[config.mk]
export PLATFORM = ihp-sg13g2
export DESIGN_NAME = res_serializer_flat
export DESIGN_NICKNAME = d
export VERILOG_FILES = /design/src/rtl/res_pkg.sv /design/src/rtl/res_serializer_if.sv /design/src/rtl/res_idx_counter.sv /design/src/rtl/res_serializer.sv /design/src/flat_wrapper.sv
export SDC_FILE = /design/constraint.sdc
export NUM_CORES = 1
export LEC_CHECK = 0
export ABC_AREA = 1
export BUFFER_PORTS_ARGS = -buffer_cell sg13g2_buf_2
export CAP_MARGIN = 20
export CELL_PAD_IN_SITES_DETAIL_PLACEMENT = 0
export CELL_PAD_IN_SITES_GLOBAL_PLACEMENT = 2
export CORE_AREA = 20 20 359 430
export CTS_BUF_LIST = sg13g2_buf_16
export DETAILED_ROUTE_END_ITERATION = 8
export DIE_AREA = 0 0 379 450
export PLACE_DENSITY_LB_ADDON = 0.1
export SYNTH_ARGS = -nofsm -noshare
export SYNTH_HDL_FRONTEND = slang
export SYNTH_SLANG_ARGS = --single-unit
[constraint.sdc]
create_clock -name clk_i -period 10.63 [get_ports clk_i]
set_clock_uncertainty 0.2 [all_clocks]
set_input_delay 2.126 -clock clk_i [delete_from_list [all_inputs] [get_ports clk_i]]
set_output_delay 2.126 -clock clk_i [all_outputs]
set_load 0.05 [all_outputs]
[src/rtl/res_pkg.sv]
// Shared constants and state encoding for the result-matrix serializer.
package res_pkg;

  localparam int DATA_WIDTH  = 32;
  localparam int MAX_DIM     = 4;
  localparam int MATRIX_SIZE = MAX_DIM * MAX_DIM;
  localparam int DIM_W       = 3;
  localparam int IDX_W       = 4;

  typedef enum logic [0:0] {
    IDLE   = 1'b0,
    STREAM = 1'b1
  } state_t;

  // Keeps the row/col counters at least one bit wide even for MAX_DIM of 1.
  function automatic int cntWidth(input int maxDim);
    return (maxDim > 1) ? $clog2(maxDim) : 1;
  endfunction

endpackage

[src/rtl/res_serializer_if.sv]
// Valid/ready element stream leaving the serializer, with index and last flag.
interface res_serializer_if #(
  parameter int DATA_WIDTH = res_pkg::DATA_WIDTH
);
  import res_pkg::*;

  logic                  valid_o;
  logic                  ready_i;
  logic [DATA_WIDTH-1:0] data_o;
  logic [IDX_W-1:0]      idx_o;
  logic                  last_o;

  modport master (output valid_o, data_o, idx_o, last_o, input ready_i);
  modport slave  (input valid_o, data_o, idx_o, last_o, output ready_i);

endinterface

[src/rtl/res_idx_counter.sv]
// Row/column walker over a dim x dim window; wraps col at dim-1 and flags the final element.
module res_idx_counter #(
  parameter int CNT_W = 2,
  parameter int DIM_W = 3
) (
  input  logic             clk_i,
  input  logic             rst_i,
  input  logic             i_clear,
  input  logic             i_advance,
  input  logic [DIM_W-1:0] i_dim,
  output logic [CNT_W-1:0] o_row,
  output logic [CNT_W-1:0] o_col,
  output logic             o_last
);

  logic [CNT_W-1:0] r_row;
  logic [CNT_W-1:0] r_col;
  logic [DIM_W-1:0] w_dimM1;
  logic             w_rowEnd;
  logic             w_colEnd;

  assign w_dimM1  = i_dim - DIM_W'(1);
  assign w_rowEnd = (DIM_W'(r_row) == w_dimM1);
  assign w_colEnd = (DIM_W'(r_col) == w_dimM1);
  assign o_last   = w_rowEnd & w_colEnd;
  assign o_row    = r_row;
  assign o_col    = r_col;

  // Finishing the window returns to (0,0) so an idle block always points at element 0.
  always_ff @(posedge clk_i or posedge rst_i) begin
    if (rst_i) begin
      r_row <= '0;
      r_col <= '0;
    end else if (i_clear) begin
      r_row <= '0;
      r_col <= '0;
    end else if (i_advance) begin
      if (o_last) begin
        r_row <= '0;
        r_col <= '0;
      end else if (w_colEnd) begin
        r_col <= '0;
        r_row <= r_row + CNT_W'(1);
      end else begin
        r_col <= r_col + CNT_W'(1);
      end
    end
  end

endmodule

[src/rtl/res_serializer.sv]
// Captures a full result matrix in one cycle and streams its dim x dim corner row-major.
module res_serializer #(
  parameter int DATA_WIDTH  = res_pkg::DATA_WIDTH,
  parameter int MAX_DIM     = res_pkg::MAX_DIM,
  parameter int MATRIX_SIZE = res_pkg::MATRIX_SIZE
) (
  input  logic                              clk_i,
  input  logic                              rst_i,
  input  logic                              done_i,
  input  logic [2:0]                        dim_i,
  input  logic [MATRIX_SIZE*DATA_WIDTH-1:0] res_flat_i,
  res_serializer_if.master                  m_out,
  output logic                              busy_o,
  output logic                              overrun_o,
  output logic                              dim_err_o
);
  import res_pkg::*;

  localparam int               CNT_W     = cntWidth(MAX_DIM);
  localparam logic [DIM_W-1:0] MAX_DIM_D = DIM_W'(MAX_DIM);
  localparam logic [IDX_W-1:0] MAX_DIM_I = IDX_W'(MAX_DIM);

  state_t                r_state;
  logic [DATA_WIDTH-1:0] r_buf [MATRIX_SIZE];
  logic [DIM_W-1:0]      r_dim;
  logic                  r_overrun;
  logic                  r_dimErr;

  logic [CNT_W-1:0]      w_row;
  logic [CNT_W-1:0]      w_col;
  logic                  w_cntLast;
  logic [IDX_W-1:0]      w_idx;
  logic                  w_stream;
  logic                  w_xfer;
  logic                  w_lastXfer;
  logic                  w_dimLegal;
  logic                  w_capture;

  assign w_stream   = (r_state == STREAM);
  assign w_xfer     = w_stream & m_out.ready_i;
  assign w_lastXfer = w_xfer & w_cntLast;
  assign w_dimLegal = (dim_i != '0) && (dim_i <= MAX_DIM_D);
  // A new matrix is taken when idle, or exactly on the final handshake so streams chain without a bubble.
  assign w_capture  = done_i & w_dimLegal & (~w_stream | w_lastXfer);
  assign w_idx      = IDX_W'(w_row) * MAX_DIM_I + IDX_W'(w_col);

  res_idx_counter #(
    .CNT_W (CNT_W),
    .DIM_W (DIM_W)
  ) u_idx_counter (
    .clk_i     (clk_i),
    .rst_i     (rst_i),
    .i_clear   (w_capture),
    .i_advance (w_xfer),
    .i_dim     (r_dim),
    .o_row     (w_row),
    .o_col     (w_col),
    .o_last    (w_cntLast)
  );

  always_ff @(posedge clk_i or posedge rst_i) begin
    if (rst_i) begin
      r_state <= IDLE;
    end else if (w_capture) begin
      r_state <= STREAM;
    end else if (w_lastXfer) begin
      r_state <= IDLE;
    end
  end

  always_ff @(posedge clk_i or posedge rst_i) begin
    if (rst_i) begin
      for (int k = 0; k < MATRIX_SIZE; k++) begin
        r_buf[k] <= '0;
      end
      r_dim <= '0;
    end else if (w_capture) begin
      for (int k = 0; k < MATRIX_SIZE; k++) begin
        r_buf[k] <= res_flat_i[k*DATA_WIDTH +: DATA_WIDTH];
      end
      r_dim <= dim_i;
    end
  end

  always_ff @(posedge clk_i or posedge rst_i) begin
    if (rst_i) begin
      r_overrun <= 1'b0;
      r_dimErr  <= 1'b0;
    end else begin
      if (done_i & w_dimLegal & w_stream & ~w_lastXfer) begin
        r_overrun <= 1'b1;
      end
      if (done_i & ~w_dimLegal) begin
        r_dimErr <= 1'b1;
      end
    end
  end

  assign m_out.valid_o = w_stream;
  assign m_out.last_o  = w_stream & w_cntLast;
  assign m_out.idx_o   = w_stream ? w_idx : '0;
  assign m_out.data_o  = w_stream ? r_buf[w_idx] : '0;
  assign busy_o        = w_stream;
  assign overrun_o     = r_overrun;
  assign dim_err_o     = r_dimErr;

endmodule

[src/flat_wrapper.sv]
// flat-port wrapper written by rule: the top's interface ports become plain ports
module res_serializer_flat import res_pkg::*;
#(
  parameter int DATA_WIDTH  = res_pkg::DATA_WIDTH,
  parameter int MAX_DIM     = res_pkg::MAX_DIM,
  parameter int MATRIX_SIZE = res_pkg::MATRIX_SIZE
)
  (clk_i, rst_i, done_i, dim_i, res_flat_i, busy_o, overrun_o, dim_err_o, m_out_valid_o, m_out_data_o, m_out_idx_o, m_out_last_o, m_out_ready_i);
  res_serializer_if #(.DATA_WIDTH(DATA_WIDTH)) m_out_i ();
  input  logic clk_i;
  input  logic rst_i;
  input  logic done_i;
  input  logic [2:0] dim_i;
  input  logic [MATRIX_SIZE*DATA_WIDTH-1:0] res_flat_i;
  output logic busy_o;
  output logic overrun_o;
  output logic dim_err_o;
  output wire logic [$bits(m_out_i.valid_o)-1:0] m_out_valid_o;
  output wire logic [$bits(m_out_i.data_o)-1:0] m_out_data_o;
  output wire logic [$bits(m_out_i.idx_o)-1:0] m_out_idx_o;
  output wire logic [$bits(m_out_i.last_o)-1:0] m_out_last_o;
  input wire logic [$bits(m_out_i.ready_i)-1:0] m_out_ready_i;
  assign m_out_valid_o = m_out_i.valid_o;
  assign m_out_data_o = m_out_i.data_o;
  assign m_out_idx_o = m_out_i.idx_o;
  assign m_out_last_o = m_out_i.last_o;
  assign m_out_i.ready_i = m_out_ready_i;
  res_serializer #(.DATA_WIDTH(DATA_WIDTH), .MAX_DIM(MAX_DIM), .MATRIX_SIZE(MATRIX_SIZE)) u_core (.clk_i(clk_i), .rst_i(rst_i), .done_i(done_i), .dim_i(dim_i), .res_flat_i(res_flat_i), .m_out(m_out_i), .busy_o(busy_o), .overrun_o(overrun_o), .dim_err_o(dim_err_o));
endmodule
# After elaboration in Yosys (flattened, before gate mapping)
# Cells that the tools add are included.
# classes
n_div,0
n_reduce_logical,6
multipliers,0
n_bitwise,14
shift,0
order_cmp,2
add_sub_neg,4
muxes,15
n_eq_ne,2
# op_table
cell,n
32-bit binary-select mux with 4-bit select,1
32-bit two-way mux,3
2-bit two-way mux,8
1-bit bitwise AND,9
2-bit by 3-bit equality test with 1-bit output,2
3-bit nonzero test,2
5-bit >= comparator (second input constant),1
4-bit NOT with 5-bit output,1
2-bit by 1-bit adder with 2-bit output (second input constant),2
4-bit by 2-bit adder with 4-bit output,1
4-bit two-way mux,1
2-bit nonzero test,2
3-bit less-or-equal comparator (second input constant),1
1-bit NOT,3
3-bit by 1-bit subtractor with 3-bit output (second input constant),1
1-bit two-way mux,2
2-bit AND reduction,1
1-bit logical AND,1
1-bit OR,1
# totals
latchBits,0
ram_bits,0
in_bits,519
regBits,522
rom_bits,0
out_inout_bits,41
word_cells,65
mem_count,0

# Longest topological paths before layout
# Gate-level depths: netlist (run 1).
# logic_depth
depth_word,8
depth_mapped,14

# Cells and area by module
# A second synthesis (run 1) with hierarchy kept.
# unflattened
hier_cells,2674
hier_area_um2,48793.7
# modules_own_cells
module,seq_area_each_um2,area_each_um2,instances,cells_per_inst
res_serializer,25376.2,48234.8,1,2629
res_idx_counter,196.0,558.8,1,45

# Worst setup path after synthesis (run 1)
# No wires, ideal clock.
# synth_timing
kind,register to output
from,"register u_core.u_idx_counter.r_col[0], in the netlist u_core.u_idx_counter.o_col[0]"
to,output m_out_data_o[21]
arrival_time_ps,1195
required_ps,8304
stages_incl_launch_ff,8
path_slack_ps,7109
path_cell_list,dfrbpq_1 > buf_8 > buf_2 > buf_1 > buf_2 > o21ai_1 > a21o_1 > a21oi_1
# synth_via
elab_chain_len,6
# synth_lines
element,line_no,rtl
"start, declared",res_idx_counter.sv:17,logic [CNT_W-1:0] r_col;
"start signal, assigned",res_idx_counter.sv:45,r_col <= r_col + CNT_W'(1);
4-bit by 2-bit adder with 4-bit output,res_serializer.sv:45,assign w_idx = IDX_W'(w_row) * MAX_DIM_I + IDX_W'(w_col);
4-bit NOT with 5-bit output (not written as such),res_serializer.sv:102,assign m_out.data_o = w_stream ? r_buf[w_idx] : '0;
32-bit binary-select mux with 4-bit select,res_serializer.sv:102,
32-bit two-way mux (not written as such) (2 in series),res_serializer.sv:102,
32-bit two-way mux,res_serializer.sv:102,
"end, declared",flat_wrapper.sv:19,output wire logic [$bits(m_out_i.data_o)-1:0] m_out_data_o;
# No other way between the ends. The select of a mux whose other input is x is not followed.

# Worst setup path in the final report (run 1)
# layout_timing
from,"register u_core.u_idx_counter.r_col[0], in the netlist u_core.u_idx_counter.o_col[0]"
to,output m_out_data_o[5]
# Same word-level chain as after synthesis.

==> qor.yml, run 1 <==
critical_path:
  critPathCapture: "m_out_data_o[5]"
  r2r_slack_ns: 6.74
  critical_path_arrival_ns: 2.66
  cp_max_fo: 8
  r2r_cells: 21
  worstSetupEndpointType: "primary output"
  cp-startpoint: "u_core.u_idx_counter.o_col[0]"
  path_class: "flip-flop to primary output"
  crit_required_ns: 8.30
  r2r_end: "u_core.r_buf[490]"
  r2r_start: "u_core.u_idx_counter.o_col[1]"
  cp-start-kind: "flip-flop"
power:
  power.internal_mw: 6.21
  leakage_nw: 5450
  power_frac_seq: 0.477
  ir_drop_mv: 3.40
  p_switching_mw: 2.57
  clkPwrFrac: 0.226
  p_comb_frac: 0.296
  p_per_area_mw_per_mm2: 159
  swShare: 0.293
sta:
  grt_setup_unrepaired: "no"
  post-route-period-util: 0.469
  setup_viol: 0
  hold_viol_final: 0
  slew_headroom: 0.813
  fin_crit_ns: 4.99
  final_max_slew_viol_count: 0
  timing.fmax_ghz: 0.200
  setup_tns_ns: 0
  worstMarginPinSlew_ns: 0.469
  drv_fanout: 1
yosys:
  seq_area_frac_synth: 0.550
  yosysTopAreaCell: "dfrbpq_1"
  synth_warnings: 1
  synth_fp_nets: 2989
  synthCells: 2470
  yosysTopAreaCellShare: 0.550
  synth.distinct_cells: 28
  syn_area_mm2: 0.0465
  yosys-top-cells-area: "dfrbpq_1 (55%), mux2_1 (12%), a21oi_1 (10%), o21ai_1 (4.0%), nor2_1 (3.7%)"
  synth.avg_cell_area_um2: 18.8
  ys_ff_latch: 522
cells_and_area:
  diodes: 0
  final_area_mm2: 0.0552
  fin_util: 0.404
  drive_above_1_share: 0.203
  area_delta_synth_final_pct: 18.7
  nNetsFinal: 3796
routing:
  dr.pass1.iters: 5
  vias: 20228
  ant_nets: 0
  drt_iter0_markers: 985
  routed_wl_mm: 143
  drc_errors: 0
  wl_per_cell_um: 43.5
  detail_route.vias_per_cell: 6.15
run_status:
  run_status: "finished with violations"
  violations: "fanout limit"
clock_tree:
  clk_path_buf_depth: 3
  cts_buffers: 83
  root_buffer: "buf_16"
  htree_levels: 4
  hold_buffers: 0
  cts.clk_slew.worst_paths_ns: 0.02
  post_cts_resized: 0
  cts_tree: "done"
  worstSkewPairLatency_ns: 0.34
  clkSinkCount: 522
  postCtsSetupRepairBufs: 0
die:
  core_mm2: 0.137
  rows: 107
  die_area_mm2: 0.171
  fp.dieH_um: 450
  n_tap_cell: 0
  ios: 560
  start_util: 0.340
  die_w_um: 379
global_route:
  grt.overflow.total: 0
  grt_pass1_wl_mm: 196
  antenna_found_initial: 2
  grt_max_degree: 17
  grt_pass1_vias: 22446
  gr-usage-all-layers: 0.107
min_path:
  hold_path_class: "flip-flop to flip-flop"
  hold_path_startpoint: "u_core.overrun_o"
job:
  drv_cap: 0
place:
  gp_congestion: 0.573
  place_hpwl_mm: 122
  portBuffers: 559
  postPlaceCellArea_mm2: 0.0508
## power by group through the flow
stage	Sequential [mW]	Combinational, mW	Clock, mW
after detailed placement	4.22	2.63	0
after CTS	4.20	2.64	2.00
final	4.19	2.60	1.99
after floorplan	4.15	1.82	0
after global routing	4.26	2.90	2.07
after global placement	4.21	2.62	0
## how the worst min path moves through the flow
stage                     cells after the start  slack [ns]                end
after detailed placement                      2        0.08  u_core.r_buf[307]
final                                         1        0.09   u_core.overrun_o
after global routing                          2        0.10  u_core.r_buf[346]
after CTS                                     2        0.09  u_core.r_buf[307]
after floorplan                               2        0.07  u_core.r_buf[126]
after global placement                        1        0.08   u_core.overrun_o
## cells in the mapped netlist
master	n
nor4_1	22
xor2_1	2
nor2b_1	2
nand2b_1	103
inv_1	219
nor2b_2	1
dfrbpq_1	522
inv_4	1
nand2_1	30
and2_1	1
xnor2_1	4
o21ai_1	206
buf_8	25
nand2_2	4
a21o_1	8
nor2_2	1
inv_2	3
buf_2	33
buf_4	26
buf_1	70
a22oi_1	4
nor3_1	8
nor2_1	238
nand3b_1	1
a21oi_1	536
mux2_1	307
nand3_1	58
buf_16	35
## critical path: stages, from the launching register on
cell      delay [ns]
dfrbpq_1        0.17
inv_1           0.15
buf_1           0.22
buf_1           0.23
buf_1           0.24
buf_1           0.21
buf_1           0.21
buf_1           0.16
a21oi_1         0.08
o21ai_1         0.11
a21oi_1         0.13
nor4_1          0.13
nor2_1          0.12
buf_2           0.17
## per-stage QoR
step	hold slack (ns)	total power [mW]	worst slack (ns)	cells
after floorplan	0.0691	5.97	3.69	2470
after global placement	0.0770	6.83	5.75	3192
after detailed placement	0.0838	6.85	5.69	3192
after CTS	0.0914	8.84	5.54	3290
after global routing	0.102	9.22	5.33	3290
final	0.0868	8.79	5.64	3290
## state kept, by name, indices dropped and copies added, names as in the netlist
signal                      cells
u_core.u_idx_counter.o_row      2
u_core.busy_o                   1
u_core.dim_err_o                1
u_core.r_dim                    3
u_core.u_idx_counter.o_col      2
u_core.r_buf                  512
u_core.overrun_o                1
## metal layers
metal   up-vias  wire (um)  GRT usage
Metal1    10423          -          -
Metal2     9616      73700      0.247
Metal3      183      68300      0.185
Metal4        6       1110          0
Metal5        -         36          0
## cell type report
cell class	instances	area, um2
clock buffer	98	4450
inverter	223	1230
sequential	522	25600
timing repair buffer	911	7630
multi-input combinational	1536	16400
fill	8516	81600
## kinds of logic after synthesis
group                  count (synthesis)  share of synthesized area
AO/OA/AOI/OAI                        754                      0.148
flip-flops                           522                      0.550
AND/OR/NAND/NOR                      469                     0.0822
buffers and inverters                412                     0.0986
multiplexers                         307                      0.120
XOR/XNOR                               6                    0.00187
## cells in the final DEF, fill, tap and decap left out, types with 58 or more instances in the layout
cell,Yosys,routed
mux2_1,307,307
buf_2,33,559
nor2_1,238,238
a21oi_1,536,536
buf_1,70,352
buf_16,35,98
inv_1,219,218
nand3_1,58,58
nand2b_1,103,103
dfrbpq_1,522,522
o21ai_1,206,206
Note: power is estimated with default switching activity, not from simulation.
==> run 2, diff against run 1 <==
==> constraint.sdc (replaced) <==
create_clock -name clk_i -period 4.2 [get_ports clk_i]
set_clock_uncertainty 0.2 [all_clocks]
set_input_delay 0.84 -clock clk_i [delete_from_list [all_inputs] [get_ports clk_i]]
set_output_delay 0.84 -clock clk_i [all_outputs]
set_load 0.05 [all_outputs]
==> run 2 against run 1 <==
The run still ends with fanout limit unresolved. Highest routed layer unchanged. Clock-buffer cell count stayed put. Largest cell class unchanged. Wire length is 1.8% higher. Combinational power grew to 2.6 times the previous value. Global-route usage is 0.19 points higher. Sequential share of layout area is 0.17 points lower. Sequential power grew to 2.6 times the previous value. Die area stayed put. Critical path type unchanged.
==> qor.yml, run 2 (same netlist as run 1, synthesis figures left out) <==
run_status:
  run_status: "finished with violations"
  violations: "fanout limit"
global_route:
  gr-usage-all-layers: 0.109  # +0.00190
  grt.overflow.total: 0  # unchanged
  grt_max_degree: 17  # unchanged
  grt_pass1_vias: 22282  # -0.73%
  grt_pass1_wl_mm: 198  # +1.2%
  antenna_found_initial: 1  # -1
sta:
  worstMarginPinSlew_ns: 0.397  # -0.0713 ns
  setup_viol: 0  # unchanged
  grt_setup_unrepaired: "no"
  fin_crit_ns: 3.61
  setup_tns_ns: 0  # unchanged
  hold_viol_final: 0  # unchanged
  setup_ws_ns: 0.591  # -5.05 ns
  final_max_slew_viol_count: 0  # unchanged
  timing.fmax_ghz: 0.277
  slew_headroom: 0.842  # +0.0284
  drv_fanout: 1  # unchanged
  post-route-period-util: 0.859
min_path:
  hold_path_class: "flip-flop to flip-flop"
  min_path_cells: 1  # unchanged
routing:
  routed_wl_mm: 146  # +1.8%
  metal3_length_mm: 69.3  # +1.5%
  dr.pass1.iters: 4  # -1
  vias: 20279  # +0.25%
  wl_metal2_mm: 74.9  # +1.7%
  wl_per_cell_um: 44.1  # +1.5%
  drt_iter0_markers: 1088  # +10%
  ant_nets: 0  # unchanged
  detail_route.vias_per_cell: 6.14  # about the same
  drc_errors: 0  # unchanged
  route.metal4.wl_mm: 1.38  # +25%
clock_tree:
  cts_tree: "done"
  root_buffer: "buf_16"
  cts_buffers: 83  # unchanged
  cts.clk_slew.worst_paths_ns: 0.02  # about the same
  worstSkewPairLatency_ns: 0.34  # about the same
  hold_buffers: 0  # unchanged
  clk_path_buf_depth: 3  # unchanged
  clkSinkCount: 522  # unchanged
  postCtsSetupRepairBufs: 0  # unchanged
  htree_levels: 4  # unchanged
  post_cts_resized: 0  # unchanged
power:
  power.internal_mw: 15.8  # +150%
  p_switching_mw: 6.53  # +150%
  p_comb_frac: 0.297  # about the same
  swShare: 0.292  # -0.000338
  power_frac_seq: 0.478  # about the same
  power_mw: 22.3  # +150%
  p_per_area_mw_per_mm2: 403  # +150%
  ir_drop_mv: 10.2  # +200%
  leakage_nw: 5450  # about the same
  clkPwrFrac: 0.225  # about the same
job:
  drv_cap: 0  # unchanged
cells_and_area:
  final_area_mm2: 0.0554  # +0.37%
  largest_register_ffs: 512  # unchanged
  area_delta_synth_final_pct: 19.2
  layout_commonest_cell: "buf_2"
  drive_above_1_share: 0.208  # +0.00447
  layout_common_cells: "buf_2 (571), a21oi_1 (536), dfrbpq_1 (522), buf_1 (346), mux2_1 (307)"
  largest_register: "u_core.r_buf"
  instances_no_fill: 3301  # +0.33%
  nNetsFinal: 3807  # +0.29%
  diodes: 0  # unchanged
  top_regs: "u_core.r_buf x512, u_core.r_dim x3"
critical_path:
  cp-start-kind: "flip-flop"
  critPathMaxStageDelay_ns: 0.33  # +0.09 ns
  cp-startpoint: "u_core.u_idx_counter.o_col[1]"
  r2r_slack_ns: 1.19  # -5.55 ns
  critical_path_arrival_ns: 2.57  # -0.09 ns
  r2r_end: "u_core.r_buf[141]"
  path_class: "flip-flop to primary output"
  crit_required_ns: 3.16  # -5.14 ns
  r2r_start: "u_core.u_idx_counter.o_col[1]"
  crit_chain: "inv_1 > buf_4 > buf_2 > buf_1 > buf_1 > a21oi_1 > o21ai_1 > a21oi_1 > nor4_1 > nor2_1 > buf_2"
  r2r_cells: 15  # -29%
  slowest_stage: "nor4_1"
  critPathCapture: "m_out_data_o[31]"
  cp_max_fo: 8  # unchanged
  worstSetupEndpointType: "primary output"
die:
  die_area_mm2: 0.171  # unchanged
  fp.dieH_um: 450  # unchanged
  ios: 560  # unchanged
  die_w_um: 379  # unchanged
  rows: 107  # unchanged
  start_util: 0.340  # unchanged
  core_mm2: 0.137  # unchanged
  n_tap_cell: 0  # unchanged
place:
  place_hpwl_mm: 124  # +2.0%
  postPlaceCellArea_mm2: 0.0510  # +0.40%
  portBuffers: 559  # unchanged
  dp_cells: 3203  # +0.34%
  gp_congestion: 0.578  # +0.87%
  pre_cts_ws_ns: 0.883  # -4.81 ns
[run 2: cell types whose count changed in the layout (fill, tap and decap cells not counted), sizes merged]
cell	previous run	this run
buf	1009	1020
[run 2: power groups by stage]
stage	sequential, mW	clock (mW)	combinational [mW]
2_1_floorplan	10.4	0	4.60
3_3_place_gp	10.7	0	6.66
3_5_place_dp	10.7	0	6.70
4_1_cts	10.7	5.05	6.74
5_1_grt	10.8	5.23	7.38
6_report	10.7	5.02	6.64
[run 2: final cells by class]
type                       instances  area [um2]
clock buffer                      98        4450
fill                            8496       81400
inverter                         223        1230
multi-input combinational       1536       16400
sequential                       522       25600
timing repair buffer             922        7830
[run 2: worst min path at each step]
| stage | startpoint | endpoint | slack (ns) |
|---|---|---|---|
| finish | u_core.dim_err_o | u_core.dim_err_o | 0.09 |
| global route | u_core.overrun_o | u_core.overrun_o | 0.1 |
| CTS | u_core.dim_err_o | u_core.dim_err_o | 0.09 |
| detailed placement | u_core.dim_err_o | u_core.dim_err_o | 0.08 |
| global placement | u_core.overrun_o | u_core.overrun_o | 0.07 |
| floorplan | u_core.r_buf[126] | u_core.r_buf[126] | 0.07 |
[run 2: per-layer routing]
metal / vias up / part of all wire / global-route usage
Metal1: 10458 / - / -
Metal2: 9615 / 0.51 / 0.253
Metal3: 204 / 0.48 / 0.187
Metal4: 2 / 0.0095 / 0
Metal5: - / 0.000096 / 0
[run 2: metrics by stage]
| stage | utilization | hold slack [ns] |
|---|---|---|
| 5_1_grt | 0.405 | 0.0979 |
| 3_5_place_dp | 0.373 | 0.0792 |
| 6_report | 0.405 | 0.0856 |
| 2_1_floorplan | - | 0.0691 |
| 3_3_place_gp | 0.373 | 0.0750 |
| 4_1_cts | 0.405 | 0.0869 |
[run 2: critical path: cells and delay by family (launching register included)]
family | cells | cell delay, ns
buffers and inverters | 6 | 1.18
AO/OA/AOI/OAI | 3 | 0.32
AND/OR/NAND/NOR | 2 | 0.49
flip-flops | 1 | 0.22
==> run 3, diff against run 2 <==
--- a/config.mk
+++ b/config.mk
@@ -14,6 +14,7 @@
 export CTS_BUF_LIST = sg13g2_buf_16
 export DETAILED_ROUTE_END_ITERATION = 8
 export DIE_AREA = 0 0 379 450
+export GPL_TIMING_DRIVEN = 0
 export PLACE_DENSITY_LB_ADDON = 0.1
 export SYNTH_ARGS = -nofsm -noshare
 export SYNTH_HDL_FRONTEND = slang
==> constraint.sdc (replaced) <==
create_clock -name clk_i -period 4.2 [get_ports clk_i]
set_clock_uncertainty 0.2 [all_clocks]
set_input_delay 0 -clock clk_i [delete_from_list [all_inputs] [get_ports clk_i]]
set_output_delay 0 -clock clk_i [all_outputs]
set_load 0.05 [all_outputs]
==> run 3 against run 2 <==
The flow still finishes with violations (fanout limit). Clock power grew 1%. Flip-flop and latch count unchanged. Wire length increased by 41%. Final cell count increased by 31%. Maximum frequency up 1.6%. Worst hold slack worse by 0.044 ns. Critical path type unchanged. Highest routed layer unchanged.
==> qor.yml, run 3 (same netlist as run 1, synthesis figures left out) <==
sta:
  hold_viol_final: 0  # unchanged
  setup_viol: 0  # unchanged
  slew_headroom: 0.680  # -0.162
  setup_ws_ns: 0.648  # +0.0577 ns
  fin_crit_ns: 3.55  # -0.0577 ns
  drv_fanout: 1  # unchanged
  holdWs_ns: 0.0420  # -0.0436 ns
  worstMarginPinSlew_ns: 0.803  # +0.405 ns
  setup_tns_ns: 0  # unchanged
  post-route-period-util: 0.846  # -0.0137
  final_max_slew_viol_count: 0  # unchanged
  grt_setup_unrepaired: "no"
  timing.fmax_ghz: 0.282  # +1.6%
power:
  p_comb_frac: 0.366  # +0.069
  clkPwrFrac: 0.206  # -0.019
  power_frac_seq: 0.428  # -0.050
  ir_drop_mv: 7.34  # -28%
  leakage_nw: 4710  # -14%
  swShare: 0.328  # +0.0354
  power.internal_mw: 16.6  # +5.2%
  p_per_area_mw_per_mm2: 337  # -16%
  p_switching_mw: 8.10  # +24%
  power_mw: 24.7  # +11%
routing:
  route.metal4.wl_mm: 9.40  # +580%
  drc_errors: 0  # unchanged
  drt_iter0_markers: 1918  # +76%
  detail_route.vias_per_cell: 6.15  # about the same
  wl_metal2_mm: 103  # +38%
  routed_wl_mm: 205  # +41%
  metal3_length_mm: 92.3  # +33%
  wl_per_cell_um: 47.4  # +7.5%
  dr.pass1.iters: 5  # +1
  ant_nets: 0  # unchanged
  vias: 26628  # +31%
critical_path:
  path_class: "flip-flop to primary output"
  cp-startpoint: "u_core.u_idx_counter.o_col[0]"
  critical_path_arrival_ns: 3.35  # +0.78 ns
  crit_required_ns: 4.00  # +0.84 ns
  critPathCapture: "m_out_data_o[9]"
  r2r_slack_ns: 0.72  # -0.47 ns
  critPathMaxStageDelay_ns: 0.46  # +0.13 ns
  critPathBufInv: 8  # +2
  cp-start-kind: "flip-flop"
  worstSetupEndpointType: "primary output"
  r2r_cells: 16  # +1
  cp_num_cells: 13  # +2
  slowest_stage: "nor3_1"
  crit_family: "buffers and inverters"
  crit_chain: "buf_8 > buf_1 > inv_1 > buf_2 > buf_1 > buf_1 > buf_1 > nand2b_1 > nand3_1 > a21oi_1 > nor3_1 > a21oi_1 > buf_2"
  cp_max_fo: 8  # unchanged
  critPathMostFrequentCell: "buf_1"
  r2r_end: "u_core.r_buf[227]"
  r2r_start: "u_core.u_idx_counter.o_col[0]"
cells_and_area:
  top_regs: "u_core.r_buf x512, u_core.r_dim x3"
  diodes: 0  # unchanged
  largest_register: "u_core.r_buf"
  nNetsFinal: 4839  # +27%
  largest_register_ffs: 512  # unchanged
  area_delta_synth_final_pct: 57.6
  drive_above_1_share: 0.182  # -0.0259
  fin_util: 0.535  # +0.130
  layout_common_cells: "dlygate4sd3_1 (937), buf_2 (592), a21oi_1 (536), dfrbpq_1 (522), buf_1 (339)"
  layout_commonest_cell: "dlygate4sd3_1"
die:
  die_w_um: 379  # unchanged
  n_tap_cell: 0  # unchanged
  fp.dieH_um: 450  # unchanged
  core_mm2: 0.137  # unchanged
  rows: 107  # unchanged
  start_util: 0.340  # unchanged
  ios: 560  # unchanged
  die_area_mm2: 0.171  # unchanged
place:
  gp_congestion: 0.569  # -1.6%
  place_hpwl_mm: 164  # +32%
  pre_cts_ws_ns: 0.736  # -0.148 ns
  portBuffers: 559  # unchanged
clock_tree:
  root_buffer: "buf_16"
  post_cts_resized: 0  # unchanged
  cts.clk_slew.worst_paths_ns: 0.03  # about the same
  htree_levels: 4  # unchanged
  cts_buffers: 83  # unchanged
  clk_path_buf_depth: 3  # unchanged
  clkSinkCount: 522  # unchanged
  cts_tree: "done"
  worstSkewPairLatency_ns: 0.34  # about the same
global_route:
  gr-usage-all-layers: 0.149  # +0.0404
  grt_pass1_wl_mm: 263  # +33%
  grt_max_degree: 17  # unchanged
  grt_pass1_vias: 26427  # +19%
  antenna_found_initial: 1  # unchanged
  grt.metal4_usage: 0.00643  # +0.00643
  grt_busiest_layer: "Metal2"
  grt.overflow.total: 0  # unchanged
  grtUsagemetal3: 0.244  # +0.0561
  metal2_usage: 0.357  # +0.104
job:
  drv_cap: 0  # unchanged
min_path:
  hold_path_class: "input port to flip-flop"
run_status:
  violations: "fanout limit"
  run_status: "finished with violations"
-- run 3: cell count changes in the layout (fill, tap and decap cells not counted) --
cell,change
buf_1,-7
buf_16,+33
buf_2,+21
buf_4,+23
buf_8,+25
dlygate4sd3_1,+937
-- run 3: per-layer routing --
metal	up-vias	part of all wire
Metal5	-	0.0019
Metal4	20	0.046
Metal3	952	0.45
Metal2	13118	0.50
Metal1	12538	-
-- run 3: per-stage QoR --
| stage | area [um2] | std cells |
|---|---|---|
| 2_1_floorplan | 46500 | 2470 |
| 6_report | 73300 | 4333 |
| 4_1_cts | 69100 | 4071 |
| 5_1_grt | 73300 | 4333 |
| 3_3_place_gp | 51600 | 3029 |
| 3_5_place_dp | 53500 | 3294 |
-- run 3: power groups by stage --
stage,Clock (mW),Combinational [mW],Sequential (mW)
floorplan,0,4.60,10.4
global placement,0,7.82,10.7
detailed placement,0,8.40,10.6
CTS,5.06,8.81,10.6
global route,5.24,9.68,10.7
finish,5.09,9.06,10.6
-- run 3: worst min-delay path by stage --
stage               cells after the start  slack (ns)       startpoint           endpoint
floorplan                               2       -0.09  res_flat_i[414]  u_core.r_buf[126]
global placement                        3       -0.02  res_flat_i[426]   u_core.r_buf[74]
detailed placement                      3       -0.02  res_flat_i[179]  u_core.r_buf[339]
CTS                                     2       -0.39  res_flat_i[287]  u_core.r_buf[255]
global route                            3      -0.009  res_flat_i[236]  u_core.r_buf[268]
finish                                  4        0.04  res_flat_i[348]  u_core.r_buf[188]
-- run 3: worst reg2reg max path: stages, from the launching register on --
cell      delay (ns)
dfrbpq_1        0.18
buf_8           0.08
buf_1           0.19
xor2_1          0.12
nand3_1         0.08
nor2_2          0.05
nand3_1         0.08
nand2_2         0.07
nand2_2         0.04
buf_4           0.12
buf_16          0.08
buf_1           0.49
buf_16          0.22
buf_1           0.60
buf_16          0.25
buf_1           0.28
mux2_1          0.24
-- run 3: timing repair --
item,4_1_cts,5_1_grt
hold buffers,679,258
setup endpoints to repair,0,0
setup buffers,0,0
hold endpoints to repair,522,181
-- run 3: area by class of cell --
class	count	area, um2
Fill cell	7408	63600
Buffer	189	3360
Sequential cell	522	25600
Clock buffer	98	4450
Inverter	223	1230
Timing Repair Buffer	1765	22300
Multi-Input combinational cell	1536	16400
